`src/rtl/ctrl_sequencer.sv`:
```
// Multi-cycle control unit for the Tiny CPU: sequences fetch/decode/execute
// and drives IR, PC, accumulator/ALU and data-memory strobes.
//
// state  | meaning
// IDLE   | waiting for run, no strobes
// FETCH  | ir_load for one cycle
// DECODE | latch opcode and operand
// EXEC   | perform instruction or issue memory read
// MEM    | consume memory read data into accumulator
// HALT   | stopped until reset (HLT or trapped reserved opcode)
module ctrl_sequencer #(
  parameter int OPCODE_W     = 4,
  parameter int DATA_W       = 8,
  parameter bit TRAP_ILLEGAL = 1'b0
) (
  input  logic                clk,
  input  logic                rst_n,
  input  logic                run,
  input  logic [OPCODE_W-1:0] instruction,
  input  logic [DATA_W-1:0]   data,
  input  logic                zero_flag,
  input  logic                carry_flag,
  output logic                ir_load,
  output logic                pc_inc,
  output logic                pc_load,
  output logic [DATA_W-1:0]   pc_target,
  output logic [DATA_W-1:0]   mem_addr,
  output logic                mem_rd,
  output logic                mem_wr,
  output logic [2:0]          alu_op,
  output logic                alu_src_imm,
  output logic                acc_load,
  output logic                halted,
  output logic                illegal_op,
  output logic [2:0]          state
);

  localparam logic [2:0] S_IDLE   = 3'd0;
  localparam logic [2:0] S_FETCH  = 3'd1;
  localparam logic [2:0] S_DECODE = 3'd2;
  localparam logic [2:0] S_EXEC   = 3'd3;
  localparam logic [2:0] S_MEM    = 3'd4;
  localparam logic [2:0] S_HALT   = 3'd6;

  localparam logic [3:0] OP_NOP  = 4'h0;
  localparam logic [3:0] OP_LDI  = 4'h1;
  localparam logic [3:0] OP_LDA  = 4'h2;
  localparam logic [3:0] OP_STA  = 4'h3;
  localparam logic [3:0] OP_ADD  = 4'h4;
  localparam logic [3:0] OP_SUB  = 4'h5;
  localparam logic [3:0] OP_AND  = 4'h6;
  localparam logic [3:0] OP_OR   = 4'h7;
  localparam logic [3:0] OP_ADDI = 4'h8;
  localparam logic [3:0] OP_SUBI = 4'h9;
  localparam logic [3:0] OP_JMP  = 4'hA;
  localparam logic [3:0] OP_JZ   = 4'hB;
  localparam logic [3:0] OP_JC   = 4'hC;
  localparam logic [3:0] OP_NOT  = 4'hD;
  localparam logic [3:0] OP_RSV  = 4'hE;
  localparam logic [3:0] OP_HLT  = 4'hF;

  localparam logic [2:0] ALU_PASSB = 3'b000;
  localparam logic [2:0] ALU_ADD   = 3'b001;
  localparam logic [2:0] ALU_SUB   = 3'b010;
  localparam logic [2:0] ALU_AND   = 3'b011;
  localparam logic [2:0] ALU_OR    = 3'b100;
  localparam logic [2:0] ALU_NOTA  = 3'b101;

  logic [2:0]          state_q, state_d;
  logic [OPCODE_W-1:0] op_q, op_d;
  logic [DATA_W-1:0]   data_q, data_d;
  logic                illegal_q, illegal_d;
  logic [2:0]          boundary_state;

  // run is only sampled at an instruction boundary
  assign boundary_state = run ? S_FETCH : S_IDLE;

  always_comb begin
    state_d   = state_q;
    op_d      = op_q;
    data_d    = data_q;
    illegal_d = illegal_q;
    case (state_q)
      S_IDLE:   if (run) state_d = S_FETCH;
      S_FETCH:  state_d = S_DECODE;
      S_DECODE: begin
        op_d    = instruction;
        data_d  = data;
        state_d = S_EXEC;
      end
      S_EXEC: begin
        case (op_q)
          OP_LDA, OP_ADD, OP_SUB, OP_AND, OP_OR: state_d = S_MEM;
          OP_HLT: state_d = S_HALT;
          OP_RSV: begin
            if (TRAP_ILLEGAL) begin
              state_d   = S_HALT;
              illegal_d = 1'b1;
            end else begin
              state_d = boundary_state;
            end
          end
          default: state_d = boundary_state;
        endcase
      end
      S_MEM:   state_d = boundary_state;
      S_HALT:  state_d = S_HALT;
      default: state_d = S_IDLE;
    endcase
  end

  always_ff @(posedge clk or negedge rst_n) begin
    if (!rst_n) begin
      state_q   <= S_IDLE;
      op_q      <= '0;
      data_q    <= '0;
      illegal_q <= 1'b0;
    end else begin
      state_q   <= state_d;
      op_q      <= op_d;
      data_q    <= data_d;
      illegal_q <= illegal_d;
    end
  end

  always_comb begin
    ir_load     = 1'b0;
    pc_inc      = 1'b0;
    pc_load     = 1'b0;
    mem_rd      = 1'b0;
    mem_wr      = 1'b0;
    alu_op      = ALU_PASSB;
    alu_src_imm = 1'b0;
    acc_load    = 1'b0;
    case (state_q)
      S_FETCH: ir_load = 1'b1;
      S_EXEC: begin
        case (op_q)
          OP_NOP: pc_inc = 1'b1;
          OP_LDI: begin
            alu_op      = ALU_PASSB;
            alu_src_imm = 1'b1;
            acc_load    = 1'b1;
            pc_inc      = 1'b1;
          end
          OP_LDA, OP_ADD, OP_SUB, OP_AND, OP_OR: mem_rd = 1'b1;
          OP_STA: begin
            mem_wr = 1'b1;
            pc_inc = 1'b1;
          end
          OP_ADDI, OP_SUBI: begin
            alu_op      = (op_q == OP_ADDI) ? ALU_ADD : ALU_SUB;
            alu_src_imm = 1'b1;
            acc_load    = 1'b1;
            pc_inc      = 1'b1;
          end
          OP_JMP: pc_load = 1'b1;
          OP_JZ: begin
            pc_load = zero_flag;
            pc_inc  = !zero_flag;
          end
          OP_JC: begin
            pc_load = carry_flag;
            pc_inc  = !carry_flag;
          end
          OP_NOT: begin
            alu_op   = ALU_NOTA;
            acc_load = 1'b1;
            pc_inc   = 1'b1;
          end
          OP_RSV: pc_inc = !TRAP_ILLEGAL;
          default: ;
        endcase
      end
      S_MEM: begin
        mem_rd   = 1'b1;
        acc_load = 1'b1;
        pc_inc   = 1'b1;
        case (op_q)
          OP_ADD:  alu_op = ALU_ADD;
          OP_SUB:  alu_op = ALU_SUB;
          OP_AND:  alu_op = ALU_AND;
          OP_OR:   alu_op = ALU_OR;
          default: alu_op = ALU_PASSB;
        endcase
      end
      default: ;
    endcase
  end

  assign pc_target  = data_q;
  assign mem_addr   = data_q;
  assign halted     = (state_q == S_HALT);
  assign illegal_op = illegal_q;
  assign state      = state_q;

endmodule

```
`config.mk`:
```
export PLATFORM = asap7
export DESIGN_NAME = ctrl_sequencer
export DESIGN_NICKNAME = d
export VERILOG_FILES = /design/src/rtl/ctrl_sequencer.sv
export SDC_FILE = /design/constraint.sdc
export NUM_CORES = 1
export LEC_CHECK = 0
export BUFFER_PORTS_ARGS = -buffer_cell BUFx2_ASAP7_75t_R
export CAP_MARGIN = 20
export CORE_MARGIN = 2.5
export CORE_UTILIZATION = 45
export CORNER = BC
export CTS_BUF_LIST = BUFx4_ASAP7_75t_R BUFx8_ASAP7_75t_R
export DETAILED_ROUTE_END_ITERATION = 10
export PLACE_DENSITY = 0.73
export SETUP_SLACK_MARGIN = 50.0
export SYNTH_ARGS = -nofsm -noshare
export SYNTH_HDL_FRONTEND = slang
export SYNTH_SLANG_ARGS = --single-unit
```
`constraint.sdc`:
```
# times in ps, capacitances in fF
create_clock -name clk -period 177 [get_ports clk]
set_input_delay 26.55 -clock clk [delete_from_list [all_inputs] [get_ports clk]]
set_output_delay 26.55 -clock clk [all_outputs]
set_load 2 [all_outputs]
```
==> summary.md, run 1 <==
| Metric | Value |
|---|---|
| Run status | complete, but fails checks |
| Violations in the final reports | setup timing |
| Critical path endpoint category | output port |
| Max Fclk | 4608 MHz |
| Iteration-0 DRC Markers | 17 |
| Number of clock sinks seen by CTS | 15 |
| Synthesized instance count | 120 |
| Final Setup Violations | 10 |
| DR WL M4 | 60 um |
| X dimension of the die | 10.77 um |
| Top cell type by total area after synthesis | DFFASRHQNx1 |
| Clock-pin slew reported for the worst setup and hold paths after clock tree synthesis | 15 ps |
| Top_reg_cell synth | DFFASRHQNx1 |
| Level count of the clock H-tree | 1 |
| Starting density of the core | 48.40% |
| CTS tree | built |
| Max_slew headroom | 83.82% |
| Worst slew pin tran | 51.79 ps |
| Peak per-stage delay on the critical path | 43 ps |
| Layout Area Growth over Synthesis | 63.55% |
| Leakage component of the power | 15.00 nW |
| Remaining number of nets flagged by the antenna check after routing | 0 |
| Combined global-route utilization of all metal layers | 4.649% |
| Number of placement rows | 20 |
| Clock insertion delay at the later pin of the skew report | 38 ps |
| Top routing layer used | M5 |
| Setup slack of the most critical reg-to-reg path | 2 ps |
| Via-per-instance ratio | 5.664 |
| Asr flop ratio synth | 100.0% |
| Worst setup timing slack at the placement stage | -2.941 ps |
| Max_cap viols | 0 |
| Number of fillers in the final layout | 145 |
| Highest-delay cell along the critical path | DFFASRHQNx1 |
| Routed Wire Length | 462 um |
| Path class of the lowest-slack min-delay path | in -> reg |
| Clk Tree Root Cell | BUFx4 |
| Final max-slew violation count | 0 |
| Number of remaining DRC errors | 0 |
| Final clock skew | 1.663 ps |
| Startpoint kind of the worst setup timing path | flip-flop |
| FF/Latch Area | 5.686 sq um |
| Register bit total from synthesis | 15 |
| Maximum VDD drop | 36.88 mV |
| Final Critical Period | 217.0 ps |
| Global-route wire length before repair | 673 um |
| Final hold violations | 0 |
| Final worst slack | -40.03 ps |
| Setup repair after global routing missed its margin | true |
| Global route total overflow | 0 |
| Routed len/inst | 1.870 um |
| Worst path cell trace | BUFx6f -> INVx5 -> AND3x4 -> AND2x4 -> AO21x1 -> AO32x2 -> BUFx3 |
| Highest net fanout along the worst path | 5 |
| Height of the die | 10.77 um |
| Final-layout worst hold slack | 0.9400 ps |
| # nets final | 225 |
| Antenna diode count | 0 |
| Clock buffer depth | 2 |
| Number of global-route vias before repair | 1348 |
| Area of the core | 30.91 sq um |
| Top area cells in the synthesized netlist | DFFASRHQNx1 (38%), AO21x1 (8.8%), NOR2x1 (7.6%) |
| Synthesis Warnings | 1 |
| Period utilization | 122.6% |
| Mapped Avg Cell Area | 0.1247 sq um |
| Ports | 48 |
| Post-DP HPWL | 325.3 um |
| Via count of the routed design | 1399 |
| Port Buffers | 46 |
| PwrDens | 58510 nW/um^2 |
| Cell area after synthesis | 14.96 sq um |
| Total area of multi-input combinational cells | 7.771 sq um |
| Drt first pass iters | 2 |
| Sequential area share after synthesis | 38.01% |
| Pwr Total | 1.431 mW |
| Required time of the worst setup path | 150 ps |
| Setup Crit Path Kind | reg -> out |
| Number of buffers created by CTS | 3 |
| Die area | 115.9 sq um |
| TNS Setup | -288.7 ps |
| Proportion of layout cells with a drive suffix above 1 | 63.29% |
| Data arrival at the endpoint of the critical path | 190 ps |
| Pin count of the biggest net entering global routing | 16 |
| Area share of the largest cell type after synthesis | 38.01% |
| Total M3 wirelength after detailed routing | 233 um |
| Number of distinct library cells after synthesis | 29 |
| Wire length on M2 | 129 um |
| Weighted congestion at the end of routability-driven global placement | 0.4941 |
[cell families (layout without fill, tap and decap cells)]
logic type | count (synthesis) | count (layout) | synth area share (%)
AO/OA/AOI/OAI | 32 | 32 | 21.05
buffers and inverters | 32 | 105 | 15.89
other | 2 | 16 | 0.5848
adder cells (fa/ha/maj) | 1 | 1 | 0.8772
flip-flops | 15 | 15 | 38.01
AND/OR/NAND/NOR | 37 | 37 | 22.51
XOR/XNOR | 1 | 1 | 1.072
[metal layers]
metal	GRT usage (%)	vias to the layer above
M4	3.205	31
M3	9.927	107
M1	-	540
M2	7.788	721
M6	0	0
M7	0	-
M5	1.779	0
[through the flow]
stage / utilization [%] / area, sq um / instances
2_1_floorplan: - / 16.24 / 134
3_3_place_gp: 65.66 / 20.30 / 215
3_5_place_dp: 65.66 / 20.30 / 215
4_1_cts: 76.79 / 23.74 / 241
5_1_grt: 79.15 / 24.47 / 247
6_report: 79.15 / 24.47 / 247
[synthesized netlist by cell type, types with 2 or more instances]
library cell  instances
AO32x1                2
AND3x1                9
NAND2x1               2
BUFx3                 3
INVx1                13
AND2x2                5
DFFASRHQNx1          15
BUFx2                10
NOR2x1               13
AO21x2                8
OR2x2                 2
AO21x1               15
OA21x2                3
BUFx6f                2
OA211x2               2
AND3x2                3
[registers in the layout, indices dropped and copies added, names as in the netlist]
signal and count:
op_q 4, state 3, mem_addr 8
[cell type report]
class                      count  share of cell area (%)
sequential                    15                   23.24
multi-input combinational     71                   31.76
timing repair buffer          85                   32.48
clock inverter                 1                  0.2384
tie                           16                   2.861
inverter                      16                   3.397
clock buffer                   3                   1.251
tap                           40                   4.768
[worst paths after layout]
kind / from / to / cells past startpoint
worst min-delay path: instruction[2] / op_q[2] / 2
worst max-delay path: state[1] / alu_op[1] / 7
min in group asynchronous: rst_n / mem_addr[3] / 2
max in group asynchronous: rst_n / mem_addr[6] / 2
worst min register to register: mem_addr[0] / mem_addr[0] / 3
worst max register to register: op_q[2] / state[1] / 7
[critical path: cells and delay by family (launching register included)]
family	cells	cell delay, ps
buffers and inverters	3	36
DFF	1	43
and+or+nand+nor	2	34
AOI/OAI and AO/OA	2	38
[placed cells by master (no fill, tap or decap)]
master       count
NOR2x2          11
NAND2x1          2
AO32x2           1
INVx3            1
OR2x2            2
AO32x1           2
AND3x4           3
INVx2            1
BUFx12f          2
BUFx4            3
DFFASRHQNx1     15
TIELOx1          1
NOR2x1           2
XNOR2x2          1
AND5x1           1
OA21x2           3
TIEHIx1         15
BUFx2           23
OAI21x1          1
OA211x2          2
BUFx6f           8
BUFx4f           1
AND3x1           8
INVx4            1
AND2x4           1
INVx1           13
AND3x2           1
MAJx2            1
AND2x2           5
AO21x2           8
INVx5            1
BUFx3           51
OR3x1            1
AO21x1          15
[power breakdown]
part / total (mW) / switching (mW) / internal, mW
registers: 0.266 / 0.0494 / 0.217
logic: 1.08 / 0.474 / 0.605
clock network: 0.0861 / 0.0436 / 0.0424
[timing repair]
| action | 4_1_cts | 5_1_grt |
|---|---|---|
| endpoints found under the setup margin | 45 | 45 |
| pin swaps | 5 | 6 |
| cloned | 3 | 0 |
| setup buffers | 15 | 6 |
| gates resized for setup | 42 | 7 |
| hold buffers | 4 | 0 |
| endpoints found under the hold margin | 18 | 0 |
(Power assumes the default switching activity.)
==> run 2: changes to the inputs <==
--- a/config.mk
+++ b/config.mk
@@ -8,12 +8,11 @@
 export BUFFER_PORTS_ARGS = -buffer_cell BUFx2_ASAP7_75t_R
 export CAP_MARGIN = 20
 export CORE_MARGIN = 2.5
-export CORE_UTILIZATION = 45
+export CORE_UTILIZATION = 30
 export CORNER = BC
 export CTS_BUF_LIST = BUFx4_ASAP7_75t_R BUFx8_ASAP7_75t_R
 export DETAILED_ROUTE_END_ITERATION = 10
-export PLACE_DENSITY = 0.73
-export SETUP_SLACK_MARGIN = 50.0
+export PLACE_DENSITY = 0.53
 export SYNTH_ARGS = -nofsm -noshare
 export SYNTH_HDL_FRONTEND = slang
 export SYNTH_SLANG_ARGS = --single-unit
==> run 2 against run 1 <==
  * The run still ends with setup timing unresolved
  * Design area down 11%
  * Wire length down 15%
  * Sequential power up 4%
  * Global-route usage down 1.4 points
  * Clock skew down 0.37 ps
  * Clock-buffer cell count up 1
  * Cell count down 4.5%
  * Via count down 12%
  * Worst hold slack better by 0.74 ps
  * Sequential share of layout area up 3.0 points
  * Critical path depth down 2
  * Critical path type unchanged
  * Critical endpoint unchanged
==> summary.md, run 2 (synthesized netlist as in run 1, its figures left out) <==
| Metric | Value |
|---|---|
| Run status | complete, but fails checks |
| Violations in the final reports | setup timing |
| Global route total overflow | 0 |
| Highest-delay cell along the critical path | DFFASRHQNx1 |
| Final Setup Violations | 10 |
| Clock insertion delay at the later pin of the skew report | 37 ps |
| Max_slew headroom | 84.63% |
| Number of placement rows | 25 |
| Final max-slew violation count | 0 |
| Global-route wire length before repair | 599 um |
| Wire length on M2 | 136 um |
| Iteration-0 DRC Markers | 54 |
| Ports | 48 |
| Number of clock sinks seen by CTS | 15 |
| Routed len/inst | 1.657 um |
| Final worst slack | -43.23 ps |
| Clock buffer depth | 2 |
| TNS Setup | -312.0 ps |
| Drt first pass iters | 4 |
| Startpoint kind of the worst setup timing path | flip-flop |
| Data arrival at the endpoint of the critical path | 194 ps |
| Routed Wire Length | 391 um |
| Max_cap viols | 0 |
| # nets final | 204 |
| Critical path endpoint category | output port |
| Final hold violations | 0 |
| Highest net fanout along the worst path | 5 |
| Area of the core | 47.39 sq um |
| Number of remaining DRC errors | 0 |
| Weighted congestion at the end of routability-driven global placement | 0.5473 |
| Number of buffers created by CTS | 3 |
| Number of global-route vias before repair | 1187 |
| Pwr Total | 1.177 mW |
| Worst slew pin tran | 49.20 ps |
| Total M3 wirelength after detailed routing | 152 um |
| Worst path cell trace | AND3x4 -> AND3x1 -> AO21x1 -> AO32x2 -> BUFx6f |
| Leakage component of the power | 12.21 nW |
| Final clock skew | 1.291 ps |
| Final Critical Period | 220.2 ps |
| Height of the die | 12.06 um |
| Max Fclk | 4541 MHz |
| Proportion of layout cells with a drive suffix above 1 | 52.69% |
| Post-DP HPWL | 324.3 um |
| Clock-pin slew reported for the worst setup and hold paths after clock tree synthesis | 13 ps |
| Peak per-stage delay on the critical path | 57 ps |
| Layout Area Growth over Synthesis | 45.03% |
| Setup Crit Path Kind | reg -> out |
| Die area | 145.5 sq um |
| Required time of the worst setup path | 150 ps |
| Max reg flops | 8 |
| Share of the core filled with cells | 45.78% |
| Most common cell after layout, fill and taps aside | BUFx2 |
| Remaining number of nets flagged by the antenna check after routing | 0 |
| Path class of the lowest-slack min-delay path | in -> reg |
| PwrDens | 54250 nW/um^2 |
| Top library cells by usage in the layout, fill and taps aside | BUFx2 (36), BUFx3 (20), AO21x1 (15), DFFASRHQNx1 (15), TIEHIx1 (15) |
| DR WL M4 | 73 um |
| Level count of the clock H-tree | 1 |
| CTS tree | built |
| Via count of the routed design | 1230 |
| Setup repair after global routing missed its margin | true |
| Port Buffers | 46 |
| Starting density of the core | 31.57% |
| Pin count of the biggest net entering global routing | 25 |
| X dimension of the die | 12.06 um |
| Combined global-route utilization of all metal layers | 3.245% |
| Antenna diode count | 0 |
| Clk Tree Root Cell | BUFx4 |
| Maximum VDD drop | 7.274 mV |
| Via-per-instance ratio | 5.212 |
| Period utilization | 124.4% |
## run 2: changes by cell type in the layout (fill, tap and decap cells not counted), moves of 2 or more
cell and delta:
BUFx12f -2, BUFx2 +13, BUFx3 -31, NOR2x1 +11, NOR2x2 -11
## run 2: path summary, 6_finish.rpt
check                            start     endpoint  slack [ps]  cells past startpoint
setup / recovery              state[1]    alu_op[1]         -43                      5
hold / removal                 data[7]  mem_addr[7]           2                      2
setup reg to reg               op_q[2]     state[1]          15                      6
hold reg to reg            mem_addr[1]  mem_addr[1]          53                      2
max in group asynchronous        rst_n     state[1]         161                      2
min in group asynchronous        rst_n  mem_addr[4]           4                      2
## run 2: worst max-delay path, delay by kind of cell, from the launching register on
family,cells,cell delay [ps]
flip-flops,1,57
AO/OA/AOI/OAI,2,40
buffers and inverters,1,13
AND/OR/NAND/NOR,2,46
## run 2: area by class of cell
cell class,instances,area [sq um]
multi-input combinational,71,7.071
sequential,15,5.686
timing repair buffer,64,5.540
fill,254,25.69
inverter,16,0.8311
clock buffer,4,0.4082
tap,50,1.458
tie,16,0.6998
## run 2: power by group
group | total (mW) | internal (mW) | switching (mW)
combinational | 0.807 | 0.431 | 0.376
clock | 0.0928 | 0.0538 | 0.0390
sequential | 0.277 | 0.217 | 0.0602
## run 2: repair_timing
| item | 4_1_cts | 5_1_grt |
|---|---|---|
| hold buffers | 1 | 0 |
| setup buffers | 4 | 2 |
| hold endpoints to repair | 15 | 0 |
| endpoints found under the setup margin | 10 | 11 |
| gates resized for setup | 12 | 11 |
| pin swaps | 2 | 5 |
## run 2: through the flow
step	std cells	hold slack, ps	setup slack [ps]	cell area, sq um
4_1_cts	235	0.9818	-41.57	21.17
6_report	236	1.681	-43.23	21.70
3_3_place_gp	227	32.25	1.235	20.03
3_5_place_dp	227	32.41	-1.213	20.03
5_1_grt	236	0.7494	-46.86	21.70
2_1_floorplan	134	9.647	3.830	15.57
## run 2: per-layer routing
layer	global-route usage, %	up-vias	share of wire (%)
M1	-	498	-
M2	5.830	634	35
M4	3.405	27	19
M6	0	0	0
M7	0	-	0
M3	5.280	71	39
M5	1.710	0	7.4
==> run 3: changes to the inputs <==
--- a/config.mk
+++ b/config.mk
@@ -8,11 +8,11 @@
 export BUFFER_PORTS_ARGS = -buffer_cell BUFx2_ASAP7_75t_R
 export CAP_MARGIN = 20
 export CORE_MARGIN = 2.5
-export CORE_UTILIZATION = 30
+export CORE_UTILIZATION = 42
 export CORNER = BC
 export CTS_BUF_LIST = BUFx4_ASAP7_75t_R BUFx8_ASAP7_75t_R
 export DETAILED_ROUTE_END_ITERATION = 10
-export PLACE_DENSITY = 0.53
+export PLACE_DENSITY = 0.69
 export SYNTH_ARGS = -nofsm -noshare
 export SYNTH_HDL_FRONTEND = slang
 export SYNTH_SLANG_ARGS = --single-unit
==> constraint.sdc (replaced) <==
# times in ps, capacitances in fF
create_clock -name clk -period 240 [get_ports clk]
set_input_delay 36 -clock clk [delete_from_list [all_inputs] [get_ports clk]]
set_output_delay 36 -clock clk [all_outputs]
set_load 2 [all_outputs]
==> run 3 against run 2 <==
  * The run now ends clean
  * Largest power group unchanged
  * Non-clock buffer count shrank 13
  * Cell count shrank 8.9%
  * Die area shrank 17%
==> summary.md, run 3 (synthesized netlist as in run 1, its figures left out) <==
| Metric | Value |
|---|---|
| Run status | finished clean |
| Max_cap viols | 0 |
| Path class of the lowest-slack min-delay path | in -> async |
| Setup repair after global routing missed its margin | true |
| Remaining number of nets flagged by the antenna check after routing | 0 |
| Fin cells | 215 |
| Data arrival at the endpoint of the critical path | 200 ps |
| Highest net fanout along the worst path | 6 |
| Max reg flops | 8 |
| Clock-pin slew reported for the worst setup and hold paths after clock tree synthesis | 14 ps |
| Clock buffer depth | 2 |
| Final hold violations | 0 |
| Most common cell after layout, fill and taps aside | BUFx2 |
| Die area | 120.3 sq um |
| Post-CTS Hold Buffers | 0 |
| DR WL M4 | 63 um |
| Share of the core filled with cells | 58.85% |
| Number of buffers created by CTS | 3 |
| Final clock skew | 1.472 ps |
| Iteration-0 DRC Markers | 33 |
| M3 track demand over resource in global routing | 6.172% |
| Wire length on M2 | 124 um |
| Combined global-route utilization of all metal layers | 3.627% |
| Post-DP HPWL | 305.4 um |
| Total instance count after detailed placement | 209 |
| Max Fclk | 4245 MHz |
| Number of remaining DRC errors | 0 |
| X dimension of the die | 10.97 um |
| Clk Tree Root Cell | BUFx4 |
| Max_slew headroom | 80.16% |
| Final max-slew violation count | 0 |
| Weighted congestion at the end of routability-driven global placement | 0.4788 |
| Leakage component of the power | 10.09 nW |
| Startpoint kind of the worst setup timing path | flip-flop |
| Level count of the clock H-tree | 1 |
| Number of placement rows | 21 |
| GRT M4 Usage | 3.600% |
| Layout Area Growth over Synthesis | 31.29% |
| # nets final | 191 |
| Clock insertion delay at the later pin of the skew report | 37 ps |
| Final Setup Violations | 0 |
| PwrDens | 39590 nW/um^2 |
| Routed Wire Length | 370 um |
| Via count of the routed design | 1230 |
| Maximum VDD drop | 19.38 mV |
| Critical path endpoint category | output port |
| Ports | 48 |
| Number of global-route vias before repair | 1118 |
| Global-route wire length before repair | 565 um |
| Worst slew pin tran | 63.50 ps |
| Top library cells by usage in the layout, fill and taps aside | BUFx2 (44), AO21x1 (15), DFFASRHQNx1 (15), TIEHIx1 (15) |
| Routing layer with the top usage in global route | M2 |
| CTS tree | built |
| Port Buffers | 46 |
| Setup Crit Path Kind | reg -> out |
| Required time of the worst setup path | 204 ps |
| Drt first pass iters | 2 |
| M2 routing resource usage after global routing | 6.329% |
| Routed len/inst | 1.721 um |
| Pin count of the biggest net entering global routing | 25 |
| Starting density of the core | 44.82% |
| Antenna diode count | 0 |
| Final Critical Period | 235.6 ps |
| Number of clock sinks seen by CTS | 15 |
| Total M3 wirelength after detailed routing | 152 um |
| Height of the die | 10.97 um |
| Proportion of layout cells with a drive suffix above 1 | 49.13% |
| Area of the core | 33.37 sq um |
| Global route total overflow | 0 |
| Via-per-instance ratio | 5.721 |
| Period utilization | 98.15% |
## run 3: changes by cell type in the layout (fill, tap and decap cells not counted)
| cell | delta |
|---|---|
| AND2x2 | +1 |
| AND2x4 | -1 |
| BUFx2 | +8 |
| BUFx3 | -13 |
| BUFx4 | -1 |
| BUFx6f | -8 |
| INVx2 | +1 |
## run 3: per-stage QoR
step / area (sq um) / total power [mW] / TNS (ps) / hold slack, ps / worst slack (ps)
after floorplan: 15.57 / 0.6402 / 0 / 19.10 / 57.38
after global placement: 18.87 / 0.7013 / 0 / 42.04 / 42.99
after detailed placement: 18.87 / 0.7050 / 0 / 42.06 / 40.78
after CTS: 19.33 / 0.7715 / 0 / 3.202 / 1.651
after global routing: 19.64 / 0.8117 / -0.9020 / 2.113 / -0.9020
final: 19.64 / 0.7775 / 0 / 3.185 / 4.436
## run 3: final cells by class
class                      count  area (sq um)
clock buffer                   3        0.3062
clock inverter                 1       0.05832
fill                         195         13.73
inverter                      16        0.8311
multi-input combinational     71         7.013
sequential                    15         5.686
tap                           42         1.225
tie                           16        0.6998
timing repair buffer          51         3.820
## run 3: layer usage
layer  vias to the layer above  share of wire, %
M1                         472                 -
M2                         653                34
M3                          78                41
M4                          27                17
M5                           0               8.1
M6                           0                 0
M7                           -                 0
## run 3: where the power goes
group          switching [mW]  leakage (nW)  internal [mW]
Sequential             0.0607          1.70          0.160
Clock                  0.0311         0.261         0.0313
Combinational           0.242          8.13          0.252
Total                   0.334          10.1          0.444
## run 3: final timing paths
check | from | to | slack, ps | depth (start not counted)
min reg2reg | mem_addr[7] | mem_addr[7] | 54 | 2
min in group clk | data[1] | mem_addr[1] | 10 | 2
max in group asynchronous | rst_n | mem_addr[4] | 227 | 1
min | rst_n | state[0] | 3 | 1
max | state[2] | alu_op[1] | 4 | 6
max reg2reg | state[1] | op_q[3] | 59 | 5
## run 3: worst max-delay path, cell delays in order, from the launching register on
cell and delay, ps:
DFFASRHQNx1 59, INVx3 10, AND3x4 24, AND3x1 14
AO21x1 15, AO32x2 24, BUFx3 14
## run 3: repair_timing
item	4_1_cts	5_1_grt
setup buffers	0	2
resized for setup	1	3
pin swaps	0	2
setup endpoints to repair	2	2
